File: src/rtl/snn_pkg.sv
`default_nettype none
// ============================================================================
// Module      : snn_pkg
// Description : Shared types and constants for the SNN step scheduler:
//               scheduler state encoding, drop-counter width, timer width
//               and an index-width helper.
// Revision    : 1.0 - initial release
// ============================================================================
package snn_pkg;

    // Scheduler states
    typedef enum logic [1:0] {
        IDLE   = 2'd0,
        EVENT  = 2'd1,
        UPDATE = 2'd2
    } sched_state_e;

    // Width of the saturating dropped-pulse counter
    localparam int DROP_CNT_W = 8;

    // Width of the timestep prescaler
    localparam int TIMER_W = 24;

    // Bits needed to index n items; never less than one bit
    function automatic int idx_width(input int n);
        return (n > 1) ? $clog2(n) : 1;
    endfunction

endpackage
`default_nettype wire

File: src/rtl/snn_rr_arbiter.sv
`default_nettype none
// ============================================================================
// Module      : snn_rr_arbiter
// Description : Combinational round-robin picker. Returns the first pending
//               channel at or after rr_ptr (wrapping) and whether any
//               channel is pending.
// Revision    : 1.0 - initial release
// ============================================================================
module snn_rr_arbiter
    import snn_pkg::*;
#(
    parameter int NUM_IN = 3
) (
    input  logic [NUM_IN-1:0]             pending,
    input  logic [idx_width(NUM_IN)-1:0]  rr_ptr,
    output logic [idx_width(NUM_IN)-1:0]  grant,
    output logic                          any
);

    localparam int c_src_w = idx_width(NUM_IN);

    logic [c_src_w-1:0] w_idx;

    // Scan from the farthest rotation back to rr_ptr so the nearest hit wins
    always_comb begin
        grant = '0;
        any   = 1'b0;
        w_idx = '0;
        for (int k = NUM_IN - 1; k >= 0; k--) begin
            w_idx = c_src_w'((int'(rr_ptr) + k) % NUM_IN);
            if (pending[w_idx]) begin
                grant = w_idx;
                any   = 1'b1;
            end
        end
    end

endmodule
`default_nettype wire

File: src/rtl/snn_step_scheduler.sv
`default_nettype none
// ============================================================================
// Module      : snn_step_scheduler
// Description : Sequences the SNN core. Latches input spike events and
//               grants them round-robin to the synapse accumulator; a
//               prescaled timer starts each timestep, during which every
//               neuron index is walked through the neuron update unit.
//               Optional feature macro: SNN_DROP_CNT_EN adds the drop_cnt
//               output (saturating count of pulses lost to a set pending flag).
// Revision    : 1.0 - initial release
// ============================================================================
module snn_step_scheduler
    import snn_pkg::*;
#(
    parameter int                 NUM_IN      = 3,
    parameter int                 NUM_NEURONS = 3,
    parameter logic [TIMER_W-1:0] TICK_COUNT  = 24'd10000000
) (
    input  logic                              clk,
    input  logic                              reset,
    input  logic                              ena,
    input  logic [NUM_IN-1:0]                 spike_in,
    output logic                              ev_valid,
    output logic [idx_width(NUM_IN)-1:0]      ev_src,
    input  logic                              ev_ready,
    output logic                              upd_valid,
    output logic [idx_width(NUM_NEURONS)-1:0] upd_idx,
    input  logic                              upd_ready,
    output logic                              tick,
    output logic                              busy,
    output logic                              overrun
`ifdef SNN_DROP_CNT_EN
    ,
    output logic [DROP_CNT_W-1:0]             drop_cnt
`endif
);

    localparam int                 c_src_w      = idx_width(NUM_IN);
    localparam int                 c_idx_w      = idx_width(NUM_NEURONS);
    localparam logic [c_src_w-1:0] c_last_src   = c_src_w'(NUM_IN - 1);
    localparam logic [c_idx_w-1:0] c_last_idx   = c_idx_w'(NUM_NEURONS - 1);
    localparam logic [TIMER_W-1:0] c_timer_last = TICK_COUNT - TIMER_W'(1);

    sched_state_e       r_state;
    sched_state_e       w_state_next;
    logic [TIMER_W-1:0] r_timer;
    logic               r_tick_pending;
    logic               r_overrun;
    logic               r_tick;
    logic [NUM_IN-1:0]  r_pending;
    logic [c_src_w-1:0] r_rr_ptr;
    logic [c_src_w-1:0] r_ev_src;
    logic [c_idx_w-1:0] r_upd_idx;
    logic [c_src_w-1:0] w_grant;
    logic               w_any;
    logic               w_term;
    logic               w_ev_hs;
    logic               w_upd_hs;
    logic               w_start_ev;
    logic               w_start_upd;
    logic [NUM_IN-1:0]  w_clear;

    snn_rr_arbiter #(
        .NUM_IN (NUM_IN)
    ) u_arb (
        .pending (r_pending),
        .rr_ptr  (r_rr_ptr),
        .grant   (w_grant),
        .any     (w_any)
    );

    assign w_term   = ena && (r_timer == c_timer_last);
    assign w_ev_hs  = (r_state == EVENT) && ev_ready;
    assign w_upd_hs = (r_state == UPDATE) && upd_ready;
    assign w_clear  = w_ev_hs ? ({{(NUM_IN-1){1'b0}}, 1'b1} << r_ev_src) : '0;

    // State register
    always_ff @(posedge clk) begin
        if (reset) r_state <= IDLE;
        else       r_state <= w_state_next;
    end

    // Next state; a pending timestep takes priority over event grants
    always_comb begin
        w_state_next = r_state;
        w_start_ev   = 1'b0;
        w_start_upd  = 1'b0;
        case (r_state)
            IDLE: begin
                if (ena && r_tick_pending) begin
                    w_state_next = UPDATE;
                    w_start_upd  = 1'b1;
                end else if (ena && w_any) begin
                    w_state_next = EVENT;
                    w_start_ev   = 1'b1;
                end
            end
            EVENT:   if (ev_ready) w_state_next = IDLE;
            UPDATE:  if (upd_ready && (r_upd_idx == c_last_idx)) w_state_next = IDLE;
            default: w_state_next = IDLE;
        endcase
    end

    // Timer, tick bookkeeping, pending flags, grant and walk registers
    always_ff @(posedge clk) begin
        if (reset) begin
            r_timer        <= '0;
            r_tick_pending <= 1'b0;
            r_overrun      <= 1'b0;
            r_tick         <= 1'b0;
            r_pending      <= '0;
            r_rr_ptr       <= '0;
            r_ev_src       <= '0;
            r_upd_idx      <= '0;
        end else begin
            if (ena) r_timer <= w_term ? '0 : r_timer + 1'b1;
            // A new expiry re-arms the tick even if the old one is consumed now
            if (w_term)           r_tick_pending <= 1'b1;
            else if (w_start_upd) r_tick_pending <= 1'b0;
            if (w_term && (r_tick_pending || (r_state == UPDATE))) r_overrun <= 1'b1;
            r_tick    <= w_start_upd;
            // New pulse wins over the handshake clear of the same channel
            r_pending <= (r_pending & ~w_clear) | spike_in;
            if (w_ev_hs)    r_rr_ptr <= (r_ev_src == c_last_src) ? '0 : r_ev_src + 1'b1;
            if (w_start_ev) r_ev_src <= w_grant;
            if (w_start_upd)                           r_upd_idx <= '0;
            else if (w_upd_hs && (r_upd_idx != c_last_idx)) r_upd_idx <= r_upd_idx + 1'b1;
        end
    end

    assign ev_valid  = (r_state == EVENT);
    assign ev_src    = r_ev_src;
    assign upd_valid = (r_state == UPDATE);
    assign upd_idx   = r_upd_idx;
    assign tick      = r_tick;
    assign busy      = (r_state != IDLE);
    assign overrun   = r_overrun;

`ifdef SNN_DROP_CNT_EN
    localparam int c_drop_max = (1 << DROP_CNT_W) - 1;

    logic [NUM_IN-1:0]     w_drop;
    logic [DROP_CNT_W-1:0] r_drop_cnt;
    int                    w_drop_sum;

    // A pulse is lost when its flag is set and not being cleared this cycle
    assign w_drop = spike_in & r_pending & ~w_clear;

    // Candidate count before saturation
    always_comb begin
        w_drop_sum = int'(r_drop_cnt) + $countones(w_drop);
    end

    // Saturating drop counter
    always_ff @(posedge clk) begin
        if (reset)                        r_drop_cnt <= '0;
        else if (w_drop_sum > c_drop_max) r_drop_cnt <= DROP_CNT_W'(c_drop_max);
        else                              r_drop_cnt <= DROP_CNT_W'(w_drop_sum);
    end

    assign drop_cnt = r_drop_cnt;
`endif

endmodule
`default_nettype wire

File: config.mk
export PLATFORM = ihp-sg13g2
export DESIGN_NAME = snn_step_scheduler
export DESIGN_NICKNAME = d
export VERILOG_FILES = /design/src/rtl/snn_pkg.sv /design/src/rtl/snn_rr_arbiter.sv /design/src/rtl/snn_step_scheduler.sv
export SDC_FILE = /design/constraint.sdc
export NUM_CORES = 1
export LEC_CHECK = 0
export ABC_AREA = 0
export BUFFER_PORTS_ARGS = -buffer_cell sg13g2_buf_1
export CAP_MARGIN = 20
export CORE_ASPECT_RATIO = 1.5
export CORE_MARGIN = 20
export CORE_UTILIZATION = 35
export DETAILED_ROUTE_END_ITERATION = 10
export GPL_TIMING_DRIVEN = 0
export PLACE_DENSITY = 0.59
export SLEW_MARGIN = 20
export SYNTH_ARGS = -nofsm -noshare
export SYNTH_HDL_FRONTEND = slang
export SYNTH_SLANG_ARGS = --single-unit
File: constraint.sdc
create_clock -name clk -period 2.6 [get_ports clk]
set_clock_uncertainty 0.05 [all_clocks]
set_input_delay 0.26 -clock clk [delete_from_list [all_inputs] [get_ports clk]]
set_output_delay 0.26 -clock clk [all_outputs]
set_load 0.01 [all_outputs]
File: ihp-sg13g2_excerpts/config.mk
# From ihp-sg13g2/config.mk (excerpt)
# The design's config.mk overrides what is set with ?=.
export DONT_USE_CELLS += \
sg13g2_lgcp_1 \
sg13g2_sighold \
sg13g2_slgcp_1 \
sg13g2_dfrbp_2
export IO_PLACER_V ?= Metal2
export IO_PLACER_H ?= Metal3
export MIN_ROUTING_LAYER    ?= Metal2
export MAX_ROUTING_LAYER    ?= Metal5
File: ihp-sg13g2_excerpts/tech.lef
# From ihp-sg13g2/lef/sg13g2_tech.lef (excerpt)
LAYER Metal2
  TYPE ROUTING ;
  DIRECTION VERTICAL ;
  PITCH 0.48 ;
  WIDTH 0.20 ;
END Metal2
LAYER Metal3
  TYPE ROUTING ;
  DIRECTION HORIZONTAL ;
  PITCH 0.42 ;
  WIDTH 0.20 ;
END Metal3
LAYER Metal4
  TYPE ROUTING ;
  DIRECTION VERTICAL ;
  PITCH 0.48 ;
  WIDTH 0.20 ;
END Metal4
LAYER Metal5
  TYPE ROUTING ;
  DIRECTION HORIZONTAL ;
  PITCH 0.42 ;
  WIDTH 0.20 ;
END Metal5
# From ihp-sg13g2/lef/sg13g2_stdcell.lef (excerpt)
SITE CoreSite
  CLASS CORE ;
  SIZE 0.48 BY 3.78 ;
END CoreSite
File: ihp-sg13g2_excerpts/setRC.tcl
# From ihp-sg13g2/setRC.tcl (excerpt)
# Resistance in kohm and capacitance in pF, per um of wire. Final timing uses extracted values instead.
set_layer_rc -layer Metal2 -resistance 2.53519E-03 -capacitance 1.69121E-04
set_layer_rc -layer Metal3 -resistance 1.54329E-03 -capacitance 1.82832E-04
set_layer_rc -layer Metal4 -resistance 6.31424E-04 -capacitance 1.66454E-04
set_layer_rc -layer Metal5 -resistance 6.84051E-04 -capacitance 8.57431E-05
set_wire_rc -signal -resistance 2.07259E-03 -capacitance 1.73072E-04
set_wire_rc -clock -resistance 2.48603E-03 -capacitance 1.44812E-04
File: ihp-sg13g2_excerpts/cells.lib
/* Excerpt of the cell library that the flow read, with its values unchanged. Cells: for some kinds
   of gate, the type with the most instances after synthesis of the first run. Some cells of the
   worst setup path after layout of the first run are included. Delay tables are given for some arcs
   of that path, cut to the rows and columns near its slews and loads. Further tables are examples,
   with their first few index points only. Everything else is left out. */
/* ihp-sg13g2/lib/sg13g2_stdcell_typ_1p20V_25C.lib */
library (sg13g2_stdcell_typ_1p20V_25C) {
  delay_model : table_lookup;
  capacitive_load_unit (1,pf);
  leakage_power_unit : "1pW";
  time_unit : "1ns";
  voltage_unit : "1V";
  nom_temperature : 25;
  nom_voltage : 1.2;
  operating_conditions (sg13g2_stdcell_typ_1p20V_25C) {
    process : 1;
    temperature : 25;
    voltage : 1.2;
  }
  lu_table_template (TIMING_DELAY_7x7ds1) {
    variable_1 : input_net_transition;
    variable_2 : total_output_net_capacitance;
  }
  power_lut_template (passive_POWER_7x1ds1) {
    variable_1 : input_transition_time;
  }
  cell (sg13g2_dfrbpq_1) {
    area : 48.9888;
    cell_leakage_power : 510.516;
    pin (Q) {
      direction : "output";
      function : "IQ";
      max_capacitance : 0.3;
      timing () {
        related_pin : "CLK";
        timing_sense : non_unate;
        timing_type : rising_edge;
        cell_rise (TIMING_DELAY_7x7ds1) {
          index_1 ("0.0186, 0.0966");
          index_2 ("0.001, 0.0234");
          values ( \
            "0.156312, 0.221556", \
            "0.193883, 0.259702" \
          );
        }
      }
    }
    pin (CLK) {
      direction : "input";
      capacitance : 0.00276968;
      rise_capacitance : 0.00296935;
      fall_capacitance : 0.00253673;
      internal_power () {
        rise_power (passive_POWER_7x1ds1) {
          index_1 ("0.0186, 0.0966, 0.174");
          values ( \
            "0.0110468, 0.0106605, 0.0106869" \
          );
        }
      }
    }
    pin (D) {
      direction : "input";
      capacitance : 0.00141962;
      rise_capacitance : 0.00140953;
      fall_capacitance : 0.00142972;
    }
    pin (RESET_B) {
      direction : "input";
      capacitance : 0.00508666;
      rise_capacitance : 0.00509659;
      fall_capacitance : 0.00507838;
    }
    ff (IQ,IQN) {
      clear : "RESET_B'";
      clocked_on : "CLK";
      next_state : "D";
    }
  }
  cell (sg13g2_nand2_1) {
    area : 7.2576;
    cell_leakage_power : 81.2456;
    pin (Y) {
      direction : "output";
      function : "!(A*B)";
      max_capacitance : 0.3;
    }
    pin (A) {
      direction : "input";
      capacitance : 0.00288593;
      rise_capacitance : 0.00292764;
      fall_capacitance : 0.00284422;
    }
    pin (B) {
      direction : "input";
      capacitance : 0.00297812;
      rise_capacitance : 0.00309603;
      fall_capacitance : 0.0028602;
    }
  }
  cell (sg13g2_nand4_1) {
    area : 10.8864;
    pin (Y) {
      direction : "output";
      function : "!(A*B*C*D)";
      max_capacitance : 0.3;
      timing () {
        related_pin : "B";
        timing_sense : negative_unate;
        timing_type : combinational;
        cell_fall (TIMING_DELAY_7x7ds1) {
          index_1 ("0.0186, 0.0966");
          index_2 ("0.001, 0.0234, 0.039");
          values ( \
            "0.0712232, 0.249198, 0.371532", \
            "0.0971045, 0.281225, 0.404159" \
          );
        }
      }
      timing () {
        related_pin : "C";
        timing_sense : negative_unate;
        timing_type : combinational;
        cell_fall (TIMING_DELAY_7x7ds1) {
          index_1 ("0.0186, 0.0966, 0.174");
          index_2 ("0.001, 0.0234, 0.039");
          values ( \
            "0.0791897, 0.257114, 0.379621", \
            "0.10484, 0.287102, 0.410026", \
            "0.122763, 0.31317, 0.436788" \
          );
        }
      }
    }
    pin (A) {
      direction : "input";
      capacitance : 0.00287103;
      rise_capacitance : 0.00290247;
      fall_capacitance : 0.00283958;
    }
    pin (B) {
      direction : "input";
      capacitance : 0.00301034;
      rise_capacitance : 0.00310698;
      fall_capacitance : 0.00291369;
    }
    pin (C) {
      direction : "input";
      capacitance : 0.00302907;
      rise_capacitance : 0.00313842;
      fall_capacitance : 0.00291972;
    }
    pin (D) {
      direction : "input";
      capacitance : 0.00299934;
      rise_capacitance : 0.00312127;
      fall_capacitance : 0.00287742;
    }
  }
  cell (sg13g2_nor2_1) {
    area : 7.2576;
    cell_leakage_power : 82.9235;
    pin (Y) {
      direction : "output";
      function : "!(A+B)";
      max_capacitance : 0.3;
      timing () {
        related_pin : "A";
        timing_sense : negative_unate;
        timing_type : combinational;
        cell_fall (TIMING_DELAY_7x7ds1) {
          index_1 ("0.174, 0.3294, 0.6408");
          index_2 ("0.001, 0.0234");
          values ( \
            "0.0665129, 0.158645", \
            "0.0866908, 0.21205", \
            "0.113926, 0.290583" \
          );
        }
      }
      timing () {
        related_pin : "B";
        timing_sense : negative_unate;
        timing_type : combinational;
        cell_rise (TIMING_DELAY_7x7ds1) {
          index_1 ("0.174, 0.3294, 0.6408");
          index_2 ("0.001, 0.0234");
          values ( \
            "0.0706742, 0.236449", \
            "0.0875366, 0.294866", \
            "0.110238, 0.382659" \
          );
        }
      }
    }
    pin (A) {
      direction : "input";
      capacitance : 0.00304068;
      rise_capacitance : 0.00301218;
      fall_capacitance : 0.00306918;
    }
    pin (B) {
      direction : "input";
      capacitance : 0.00291906;
      rise_capacitance : 0.00299277;
      fall_capacitance : 0.00284534;
    }
  }
}
Word level (Yosys, flattened, before mapping)
Index checks and enable logic that the tools add are counted.
{"block": "word_totals", "regBits": 38, "inputBits": 8, "out_inout_bits": 9}
{"block": "op_classes", "n_addsub": 5, "n_div": 3, "magnitude_cmp": 3, "eq_ne": 9, "shifts": 1, "mux": 27, "bitwise_logic": 3, "n_reduce_logical": 14}
{"operator": "$mod 32x3->32 const B", "count": 2}
{"operator": "$mod 3x3->32 const B", "count": 1}
{"operator": "$add 24x1->24 const B", "count": 1}
{"operator": "$eq 24x24->1 const B", "count": 1}
{"operator": "$mux 24", "count": 1}
{"operator": "$mux 2", "count": 8}
{"operator": "$mux 1", "count": 13}
{"operator": "$lt 2x3->1 const B", "count": 3}
{"operator": "$logic_and 1x1->1", "count": 8}
{"operator": "$bmux 1 s2", "count": 3}
{"operator": "$eq 2x2->1 const B", "count": 3}
{"operator": "$pmux 2 s3", "count": 1}
{"operator": "$add 2x1->2 const B", "count": 2}
{"operator": "$ne 2x1->1 const B", "count": 2}
{"operator": "$reduce_bool 2->1", "count": 2}
{"operator": "$add 2x1->3 const B", "count": 1}
{"operator": "$add 2x2->3 const B", "count": 1}
{"operator": "$and 3x3->3", "count": 1}
{"operator": "$mux 3", "count": 1}
{"operator": "$ne 3x3->1 const B", "count": 1}
{"operator": "$not 3->3", "count": 1}
{"operator": "$or 3x3->3", "count": 1}
{"operator": "$reduce_and 3->1", "count": 1}
{"operator": "$shl 1x2->3 const A", "count": 1}
{"operator": "other kinds (5)", "count": 5}

Logic depth before layout (Yosys ltp)
Gate-level depths: netlist of the first run.
{"block": "depth", "word_depth": 11, "depth_mapped": 5, "mapped_depth_nobuf": 5}

Modules after synthesis
From an unflattened synthesis of the first run, not the netlist that was laid out.
{"block": "unflattened", "hier_cells": 208, "hier_area_um2": 3539.9}
{"module": "snn_step_scheduler", "instances": 1, "cells_per_inst": 198, "area_each_um2": 3440.1, "seq_area_each_um2": 1861.6}
{"module": "snn_rr_arbiter", "instances": 1, "cells_per_inst": 10, "area_each_um2": 99.8, "seq_area_each_um2": 0.0}

Worst setup path after synthesis of the first run
No wires, ideal clock.
{"block": "synth_timing", "path_kind": "register -> register", "startpoint": "reg r_timer[2]", "endpoint": "reg r_timer[16]", "t_arrival_ps": 1059, "required_ps": 2426, "path_slack_ps": 1367, "path_stages_with_launch": 6, "n_path_buf": 0, "path_cell_list": "dfrbpq_1 nand4_1 nor4_1 and3_1 xnor2_1 nor2_1"}
{"block": "synth_via", "elab_chain_cells": 3, "elab_cells_between_ends": 4, "cone_classes": "add/sub (1); eq/ne (1); mux (1); reduce/logical (1)"}
{"item": "from (decl)", "line_no": "snn_step_scheduler.sv:46", "source": "logic [TIMER_W-1:0] r_timer;"}
{"item": "from (signal assigned)", "line_no": "snn_step_scheduler.sv:116", "source": "if (ena) r_timer <= w_term ? '0 : r_timer + 1'b1;"}
{"item": "parallel branches: the longest is 2 deep, another holds $add 24x1->24"}
{"item": "$mux 24 (*)", "line_no": "snn_step_scheduler.sv:116"}
Mark *: on every way between the ends.
A chain may end at the register's enable or synchronous reset.

Final worst setup path of the first run
{"block": "layout_timing", "startpoint": "reg r_timer[2]", "endpoint": "reg r_timer[15]"}
Same word-level chain as after synthesis.

Cells and area after synthesis of the first run, for the excerpt's cell types
{"cell": "dfrbpq_1", "count": 38, "area_um2": 1861.6}
{"cell": "nor2_1", "count": 37, "area_um2": 268.5}
{"cell": "nand2_1", "count": 21, "area_um2": 152.4}
{"cell": "nand4_1", "count": 12, "area_um2": 130.6}
{"cell": "types not in the excerpt (21)", "count": 101, "area_um2": 1070.5}
{"cell": "all cells", "count": 209, "area_um2": 3483.6}

Slew, load and delay along the final worst setup path of the first run
With extracted wires. A load is pins plus wire; the timer also models wire resistance, so a delay can differ from the table's value at that load.
{"block": "layout_launch", "path_kind": "register -> register", "launch_clk_at_ns": 0.2229}
{"cell": "dfrbpq_1", "arc": "CLK->Q", "edges": "rise->rise", "wire_delay_in_ns": 0.0000, "input_slew_ns": 0.0401, "load_cap_pF": 0.0205, "arc_delay_ns": 0.2235}
{"cell": "nand4_1", "arc": "B->Y", "edges": "rise->fall", "wire_delay_in_ns": 0.0004, "input_slew_ns": 0.0907, "load_cap_pF": 0.0343, "arc_delay_ns": 0.3641}
{"cell": "nor2_1", "arc": "B->Y", "edges": "fall->rise", "wire_delay_in_ns": 0.0007, "input_slew_ns": 0.3941, "load_cap_pF": 0.0102, "arc_delay_ns": 0.1825}
{"cell": "nand4_1", "arc": "C->Y", "edges": "rise->fall", "wire_delay_in_ns": 0.0001, "input_slew_ns": 0.1559, "load_cap_pF": 0.0181, "arc_delay_ns": 0.2625}
{"cell": "nand2_1", "arc": "B->Y", "edges": "fall->rise", "wire_delay_in_ns": 0.0003, "input_slew_ns": 0.2423, "load_cap_pF": 0.0365, "arc_delay_ns": 0.2372}
{"cell": "nor2_1", "arc": "A->Y", "edges": "rise->fall", "wire_delay_in_ns": 0.0007, "input_slew_ns": 0.1933, "load_cap_pF": 0.0037, "arc_delay_ns": 0.0804}
{"block": "layout_path_end", "t_arrival_ns": 1.5753, "required_ns": 2.6518, "path_slack_ns": 1.0765}

==> results.py, run 1 <==
metrics = {
    "clocking": {
        "clock_path_buffers": 2,
        "cts_root_buf": "buf_4",
        "cts_tree": "built",
        "htree_levels": 3,
        "cts_resized": 0,
        "clk_latency_ns": 0.22,
        "cts_hold_buf": 0,
        "clkTransAtPathRegs_ns": 0.04,
        "cts_buffers": 9,
        "cts_setup_buffers": 0,
        "clock-sinks": 38,
    },
    "hold_path": {
        "min_path_type": "in2reg",
        "hold_depth": 3,
    },
    "placement": {
        "portBuffers": 15,
        "place.gp.congestion": 0.464,
        "dp_hpwl_um": 4230,
        "place_inst": 264,
        "placed_area_um2": 3880,
    },
    "final_layout": {
        "drive_above_1_share_pct": 4.00,
        "diodes": 0,
        "fin_cells": 275,
        "fillers": 602,
        "fin_area_um2": 4020,
        "final_nets": 283,
        "synthToLayoutAreaGrowth_pct": 15.5,
    },
    "global_route": {
        "track_usage_pct": 4.20,
        "grt_pass1_vias": 1541,
        "antenna_found_initial": 0,
        "grt_max_degree": 9,
        "grt_pass1_wl_um": 8900,
        "overflow": 0,
    },
    "timing": {
        "period_share_pct": 58.6,
        "rsz0062_at_grt": "no",
        "final-hold-violation-count": 0,
        "finalCriticalPeriod_ns": 1.52,
        "max_freq_mhz": 656,
        "drv_fanout": 0,
        "setup_viol_count_final": 0,
        "tns_ns": 0,
        "slew_violations": 0,
        "slew_headroom_pct": 84.3,
        "tightestPinTransition_ns": 0.394,
    },
    "logic_synthesis": {
        "synthTopCellsByArea": "dfrbpq_1, nor2_1, xnor2_1",
        "synth_most_common_cell": "dfrbpq_1",
        "synthCells": 209,
        "synthesis.area_um2": 3480,
        "synth.avg_cell_area_um2": 16.7,
        "synth_top_area_share_pct": 53.4,
        "ys_ff_latch": 38,
        "synth_area_leader_cell": "dfrbpq_1",
        "synth_common_cells": "dfrbpq_1, nor2_1, nand2_1",
        "synth_cell_types": 25,
        "synth_warnings": 1,
        "synth-main-ff-cell": "dfrbpq_1",
        "yosysSeqAreaShare_pct": 53.4,
    },
    "worst_setup_path": {
        "critPathArrivalTime_ns": 1.58,
        "path_class": "reg2reg",
        "crit_path_end_kind": "register",
        "path_max_fanout": 6,
        "worstRegToRegCells": 5,
        "crit_required_ns": 2.65,
        "start_kind": "register",
    },
    "floorplan": {
        "taps": 0,
        "chipWidth_um": 121,
        "die_area_um2": 19700,
        "die_y_um": 162,
        "initial_core_util_pct": 36.6,
        "num_rows": 31,
        "ioPinCount": 17,
        "design.core.area_um2": 9510,
    },
    "routing": {
        "drc": 0,
        "initialDrtViolationCount": 52,
        "num_vias": 1456,
        "routedWlPerCell_um": 19.5,
        "firstDrtPassIters": 4,
        "ant_nets": 0,
        "finalWirelength_um": 5360,
        "drt-vias-per-instance": 5.29,
    },
    "flow_run": {
        "maxCapViolations": 0,
    },
    "pwr": {
        "switching_share_pct": 14.5,
        "total_leakage_power_nw": 351,
        "total_power_mw": 1.10,
        "powerDensity_nw_per_um2": 274,
        "max-vdd-ir-drop_mv": 3.17,
        "seqPwrFrac_pct": 73.2,
        "internal-power_uw": 942,
        "p_sw_uw": 160,
        "power_frac_clock_pct": 23.3,
        "comb_power_share_pct": 3.5,
    },
    "status": {
        "outcome": "completed",
    },
}
-- logic make-up after synthesis --
group	share of synthesized area, %
simple gates	29.8
flops	53.4
xor+xnor	9.58
compound gates	4.32
buf+inv	2.08
mux	0.521
other cells	0.208
-- area by class of cell --
class	instances	area, µm²	share of cell area [%]
tie cells	38	276	6.85
plain buffers	4	29.0	0.721
flip-flops and latches	38	1860	46.3
clock inverters	2	10.9	0.271
clock buffers	9	131	3.25
inverters	8	43.5	1.08
repair buffers	18	131	3.25
multi-input cells	158	1540	38.3
-- critical path: stages (launching register included) --
cell and delay (ns):
dfrbpq_1 0.22, nand4_1 0.36, nor2_1 0.18, nand4_1 0.26, nand2_1 0.24, nor2_1 0.08
-- path summary, 6_finish.rpt --
path                            from                        to  slack [ns]
max reg2reg  r_timer[2]$_SDFFE_PP0P_  r_timer[15]$_SDFFE_PP0P_        1.08
max          r_timer[2]$_SDFFE_PP0P_  r_timer[15]$_SDFFE_PP0P_        1.08
min                      spike_in[0]   r_pending[0]$_SDFF_PP0_        0.14
min reg2reg  r_state[0]$_SDFFE_PP0P_   r_state[1]$_SDFFE_PP0P_        0.25
-- power by group through the flow --
stage / sequential, mW / clock [mW] / combinational (mW)
6_report: 0.807 / 0.257 / 0.0385
5_1_grt: 0.807 / 0.295 / 0.0443
4_1_cts: 0.807 / 0.265 / 0.0386
3_5_place_dp: 0.817 / 0 / 0.0384
3_3_place_gp: 0.817 / 0 / 0.0370
2_1_floorplan: 0.815 / 0 / 0.0261
-- cells in the final DEF, fill, tap and decap left out --
cell type,netlist,layout
or2_1,5,5
mux2_1,1,1
xnor2_1,12,12
o21ai_1,4,4
nand3b_1,3,3
buf_1,4,22
nand2b_1,7,7
dfrbpq_1,38,38
nor2b_1,5,5
nor2_1,37,37
nor4_1,4,4
nor3_2,1,1
nor4_2,1,1
or4_1,2,2
tiehi,1,38
buf_4,0,9
a221oi_1,1,1
nand4_1,12,12
xor2_1,11,11
and2_1,2,2
and3_1,1,1
inv_1,8,10
nand2_1,21,21
nand3_1,9,9
nor3_1,8,8
a21oi_1,11,11
-- through the flow --
stage               setup WS [ns]  util (%)  hold slack [ns]
global route                0.861      42.3            0.127
finish                       1.08      42.3            0.143
global placement             1.08      40.6            0.252
detailed placement           1.06      40.8            0.249
CTS                          1.05      42.3            0.134
floorplan                    1.37         -            0.220
-- state kept, by name, indices dropped and copies added (netlist names) --
register and flops:
ev_src 2, overrun 1, r_pending 3, r_rr_ptr 2
r_state 2, r_tick_pending 1, r_timer 24, tick 1
upd_idx 2
-- routing by layer --
layer   up-vias  part of all wire (%)  GRT usage [%]  wire length [µm]
Metal1      831                     -              -                 -
Metal2      619                    60           11.0              3190
Metal3        6                    40           6.28              2150
Metal4        0                  0.28              0                15
Metal5        -                     0              0                 0
No activity file was read; power rests on OpenSTA's default activity.
==> run 2, diff against run 1 <==
clock period = 1.5 ns   (was 2.6 ns; I/O delays follow)
==> run 2 against run 1 <==
Fmax up 12%; global-route usage hardly changed; final cell count grew 1.1%; worst setup slack lost 0.94 ns; register-to-register slack got worse by 0.94 ns; final area is 0.77% higher; clock power rose by 73%; die area stayed put; clock-buffer cell count is the same; sequential share of layout area fell by 0.35 points; critical endpoint is now r_timer[16]$_SDFFE_PP0P_; highest routed layer unchanged.
==> results.py, run 2 (synthesis results as in run 1) <==
metrics = {
    "status": {
        "outcome": "completed",
    },
    "global_route": {
        "antenna_found_initial": 0,
        "grt_max_degree": 9,
        "track_usage_pct": 4.23,
        "grt_pass1_wl_um": 8960,
        "grt_pass1_vias": 1554,
        "overflow": 0,
    },
    "placement": {
        "dp_hpwl_um": 4230,
        "place_inst": 264,
        "portBuffers": 15,
        "place.gp.congestion": 0.464,
    },
    "final_layout": {
        "drive_above_1_share_pct": 4.68,
        "layout_common_cells": "dfrbpq_1, tiehi, nor2_1",
        "final_nets": 286,
        "synthToLayoutAreaGrowth_pct": 16.4,
        "biggestRegsByFlops": "r_timer: 24 flops, r_pending: 3 flops",
        "finish.utilization_pct": 42.7,
        "largest_register_ffs": 24,
        "fin_cells": 278,
        "top_register": "r_timer",
        "diodes": 0,
    },
    "clocking": {
        "clock_path_buffers": 2,
        "htree_levels": 3,
        "cts_hold_buf": 0,
        "clock-sinks": 38,
        "cts_buffers": 9,
        "clk_latency_ns": 0.22,
        "cts_tree": "built",
        "cts_root_buf": "buf_4",
        "clkTransAtPathRegs_ns": 0.04,
    },
    "flow_run": {
        "maxCapViolations": 0,
    },
    "worst_setup_path": {
        "critPathArrivalTime_ns": 1.43,
        "path_class": "reg2reg",
        "r2r_start": "r_timer[1]$_SDFFE_PP0P_",
        "cpPeakStageDelay_ns": 0.28,
        "crit_required_ns": 1.56,
        "path_cells": "nand4_1, buf_4, buf_2, nor4_1, and3_1, xnor2_1, nor2_1",
        "crit_start": "r_timer[1]$_SDFFE_PP0P_",
        "r2r_end": "r_timer[16]$_SDFFE_PP0P_",
        "crit_end": "r_timer[16]$_SDFFE_PP0P_",
        "worstRegToRegCells": 7,
        "start_kind": "register",
        "cpMaxStageDelayCell": "nor4_1",
        "r2r_slack_ns": 0.13,
        "crit_path_end_kind": "register",
        "path_max_fanout": 5,
    },
    "routing": {
        "num_vias": 1458,
        "finalWirelength_um": 5410,
        "drc": 0,
        "firstDrtPassIters": 4,
        "routedWlPerCell_um": 19.5,
        "ant_nets": 0,
        "drt-vias-per-instance": 5.24,
        "initialDrtViolationCount": 54,
    },
    "timing": {
        "finalCriticalPeriod_ns": 1.37,
        "period_share_pct": 91.1,
        "rsz0062_at_grt": "no",
        "slew_headroom_pct": 86.1,
        "setup_viol_count_final": 0,
        "drv_fanout": 0,
        "hold-worst-slack_ns": 0.0333,
        "slew_violations": 0,
        "final-hold-violation-count": 0,
        "tightestPinTransition_ns": 0.350,
        "max_freq_mhz": 732,
    },
    "floorplan": {
        "num_rows": 31,
        "initial_core_util_pct": 36.6,
        "design.core.area_um2": 9510,
        "chipWidth_um": 121,
        "taps": 0,
        "ioPinCount": 17,
        "die_area_um2": 19700,
        "die_y_um": 162,
    },
    "pwr": {
        "total_leakage_power_nw": 349,
        "max-vdd-ir-drop_mv": 5.49,
        "powerDensity_nw_per_um2": 471,
    },
    "hold_path": {
        "min_path_type": "in2reg",
    },
}
run 2: how the worst min path moves through the flow:
stage	end	startpoint	cells past startpoint	slack, ns
3_3_place_gp	r_state[1]$_SDFFE_PP0P_	r_state[0]$_SDFFE_PP0P_	1	0.25
2_1_floorplan	r_pending[0]$_SDFF_PP0_	spike_in[0]	2	0.19
5_1_grt	r_pending[1]$_SDFF_PP0_	spike_in[1]	3	0.02
4_1_cts	r_pending[0]$_SDFF_PP0_	spike_in[0]	3	0.02
6_report	r_pending[0]$_SDFF_PP0_	spike_in[0]	3	0.03
3_5_place_dp	r_state[1]$_SDFFE_PP0P_	r_state[0]$_SDFFE_PP0P_	1	0.25
run 2: through the flow:
| stage | area, µm² | power [mW] | TNS (ns) | setup WS, ns |
|---|---|---|---|---|
| final | 4060 | 1.91 | 0 | 0.134 |
| after global routing | 4060 | 1.99 | 0 | 0.0218 |
| after detailed placement | 3880 | 1.48 | -0.198 | -0.0412 |
| after global placement | 3860 | 1.48 | -0.105 | -0.0217 |
| after floorplan | 3750 | 1.46 | 0 | 0.267 |
| after CTS | 4060 | 1.93 | 0 | 0.151 |
run 2: timing repair:
action / 4_1_cts / 5_1_grt
endpoints found under the setup margin: 6 / 0
setup buffers: 3 / 0
resized for setup: 0 / 0
run 2: final cells by class:
| cell class | instances | area [µm²] |
|---|---|---|
| clock inverter | 2 | 10.9 |
| timing repair buffer | 21 | 161 |
| fill | 601 | 5450 |
| inverter | 8 | 43.5 |
| buffer | 4 | 29.0 |
| multi-input combinational | 158 | 1540 |
| tie | 38 | 276 |
| clock buffer | 9 | 131 |
| sequential | 38 | 1860 |
run 2: report_power, final:
| part | switching, mW | internal [mW] |
|---|---|---|
| Sequential | 0.0123 | 1.39 |
| Combinational | 0.0437 | 0.0231 |
| Clock | 0.221 | 0.223 |
| Total | 0.277 | 1.63 |
run 2: metal layers:
layer	track usage [%]	up-vias	routed length [µm]
Metal1	-	837	-
Metal2	11.1	615	3250
Metal3	6.30	6	2150
Metal4	0	0	11
Metal5	0	-	0
run 2: critical path: cells and delay by family (launching register included):
kind                   cells  cell delay, ns
XOR/XNOR                   1            0.09
buffers and inverters      2            0.21
flip-flops                 1            0.23
AND/OR/NAND/NOR            4            0.68
==> run 3, diff against run 2 <==
CELL_PAD_IN_SITES_DETAIL_PLACEMENT = 1   (was not set)
CELL_PAD_IN_SITES_GLOBAL_PLACEMENT = 1   (was not set)
PLACE_DENSITY = 0.69   (was 0.59)
==> run 3 against run 2 <==
Hold slack got worse by 0.0012 ns; global-route usage increased by 0.41 points; final area decreased by 0.22%; critical endpoint is now r_timer[23]$_SDFFE_PP0P_; non-clock buffer count decreased by 1; first-iteration DRC count increased by 39%; largest cell class unchanged.
==> results.py, run 3 (synthesis results as in run 1) <==
metrics = {
    "clocking": {
        "cts_root_buf": "buf_4",
        "cts_resized": 0,
        "clkTransAtPathRegs_ns": 0.04,
        "clk_latency_ns": 0.23,
        "cts_tree": "built",
        "cts_setup_buffers": 2,
        "cts_hold_buf": 0,
        "clock-sinks": 38,
        "cts_buffers": 9,
        "clock_path_buffers": 2,
        "htree_levels": 3,
    },
    "timing": {
        "period_share_pct": 90.1,
        "tns_ns": 0,
        "slew_violations": 0,
        "max_freq_mhz": 740,
        "drv_fanout": 0,
        "rsz0062_at_grt": "no",
        "final-hold-violation-count": 0,
        "slew_headroom_pct": 83.1,
        "finalCriticalPeriod_ns": 1.35,
        "setup_viol_count_final": 0,
        "tightestPinTransition_ns": 0.424,
    },
    "floorplan": {
        "num_rows": 31,
        "die_area_um2": 19700,
        "chipWidth_um": 121,
        "initial_core_util_pct": 36.6,
        "die_y_um": 162,
        "ioPinCount": 17,
        "taps": 0,
        "design.core.area_um2": 9510,
    },
    "hold_path": {
        "hold_depth": 3,
        "min_path_type": "in2reg",
        "hold_start": "spike_in[0]",
        "worstHoldEndpoint": "r_pending[0]$_SDFF_PP0_",
    },
    "routing": {
        "finalWirelength_um": 6170,
        "drc": 0,
        "num_vias": 1558,
        "ant_nets": 0,
        "firstDrtPassIters": 4,
        "drt-vias-per-instance": 5.62,
        "initialDrtViolationCount": 75,
        "routedWlPerCell_um": 22.3,
    },
    "final_layout": {
        "finish.utilization_pct": 42.6,
        "drive_above_1_share_pct": 4.33,
        "fillers": 694,
        "fin_area_um2": 4050,
        "layout_common_cells": "dfrbpq_1, tiehi, nor2_1",
        "largest_register_ffs": 24,
        "biggestRegsByFlops": "r_timer: 24 flops, r_pending: 3 flops",
        "synthToLayoutAreaGrowth_pct": 16.1,
        "final_nets": 285,
        "diodes": 0,
        "top_register": "r_timer",
    },
    "global_route": {
        "antenna_found_initial": 0,
        "grt_pass1_vias": 1565,
        "overflow": 0,
        "grt_max_degree": 9,
        "track_usage_pct": 4.64,
        "grt_pass1_wl_um": 9690,
    },
    "worst_setup_path": {
        "crit_required_ns": 1.55,
        "crit_start": "r_timer[14]$_SDFFE_PP0P_",
        "path_max_fanout": 5,
        "critPathArrivalTime_ns": 1.40,
        "start_kind": "register",
        "path_class": "reg2reg",
        "r2r_start": "r_timer[14]$_SDFFE_PP0P_",
        "crit_path_end_kind": "register",
        "worstRegToRegCells": 5,
        "r2r_slack_ns": 0.15,
        "r2r_end": "r_timer[23]$_SDFFE_PP0P_",
    },
    "flow_run": {
        "maxCapViolations": 0,
    },
    "pwr": {
        "powerDensity_nw_per_um2": 475,
        "total_leakage_power_nw": 326,
        "max-vdd-ir-drop_mv": 4.78,
    },
    "placement": {
        "portBuffers": 15,
        "dp_hpwl_um": 4820,
        "place.gp.congestion": 0.464,
        "placed_area_um2": 3880,
    },
    "status": {
        "outcome": "completed",
    },
}
==> run 3: per-layer routing <==
layer	up-vias	routed length [µm]	GRT usage [%]
Metal1	834	-	-
Metal2	707	3780	13.1
Metal3	17	2310	6.22
Metal4	0	82	0
Metal5	-	0	0
==> run 3: critical path, cell delays in order (launching register included) <==
cell      delay [ns]
dfrbpq_1        0.23
nand4_1         0.16
nor4_1          0.39
nand4_1         0.21
xnor2_1         0.13
nor2_1          0.05
==> run 3: power breakdown <==
group / internal, mW / switching, mW
clock: 0.224 / 0.231
combinational: 0.0230 / 0.0452
sequential: 1.39 / 0.0129
==> run 3: metrics by stage <==
| step | setup WS [ns] | std cells | power (mW) | hold slack [ns] |
|---|---|---|---|---|
| after detailed placement | -0.0336 | 264 | 1.48 | 0.257 |
| final | 0.149 | 277 | 1.92 | 0.0320 |
| after floorplan | 0.267 | 246 | 1.46 | 0.195 |
| after CTS | 0.146 | 277 | 1.95 | 0.0231 |
| after global routing | 0.0566 | 277 | 2.00 | 0.0143 |
| after global placement | -0.0417 | 261 | 1.48 | 0.251 |
==> run 3: worst max path at each step <==
stage	to	slack (ns)	depth (start not counted)
floorplan	r_timer[16]$_SDFFE_PP0P_	0.27	5
global placement	r_timer[9]$_SDFFE_PP0P_	-0.04	5
detailed placement	r_timer[20]$_SDFFE_PP0P_	-0.03	5
CTS	r_timer[23]$_SDFFE_PP0P_	0.15	5
finish	r_timer[23]$_SDFFE_PP0P_	0.15	5
global route	r_timer[16]$_SDFFE_PP0P_	0.06	5
==> run 3: area by class of cell <==
cell class / instances / area [µm²] / area share [%]
multi-input combinational: 158 / 1540 / 38.1
timing repair buffer: 20 / 152 / 3.77
sequential: 38 / 1860 / 46.0
tie: 38 / 276 / 6.82
clock inverter: 2 / 10.9 / 0.269
inverter: 8 / 43.5 / 1.08
clock buffer: 9 / 131 / 3.23
buffer: 4 / 29.0 / 0.717
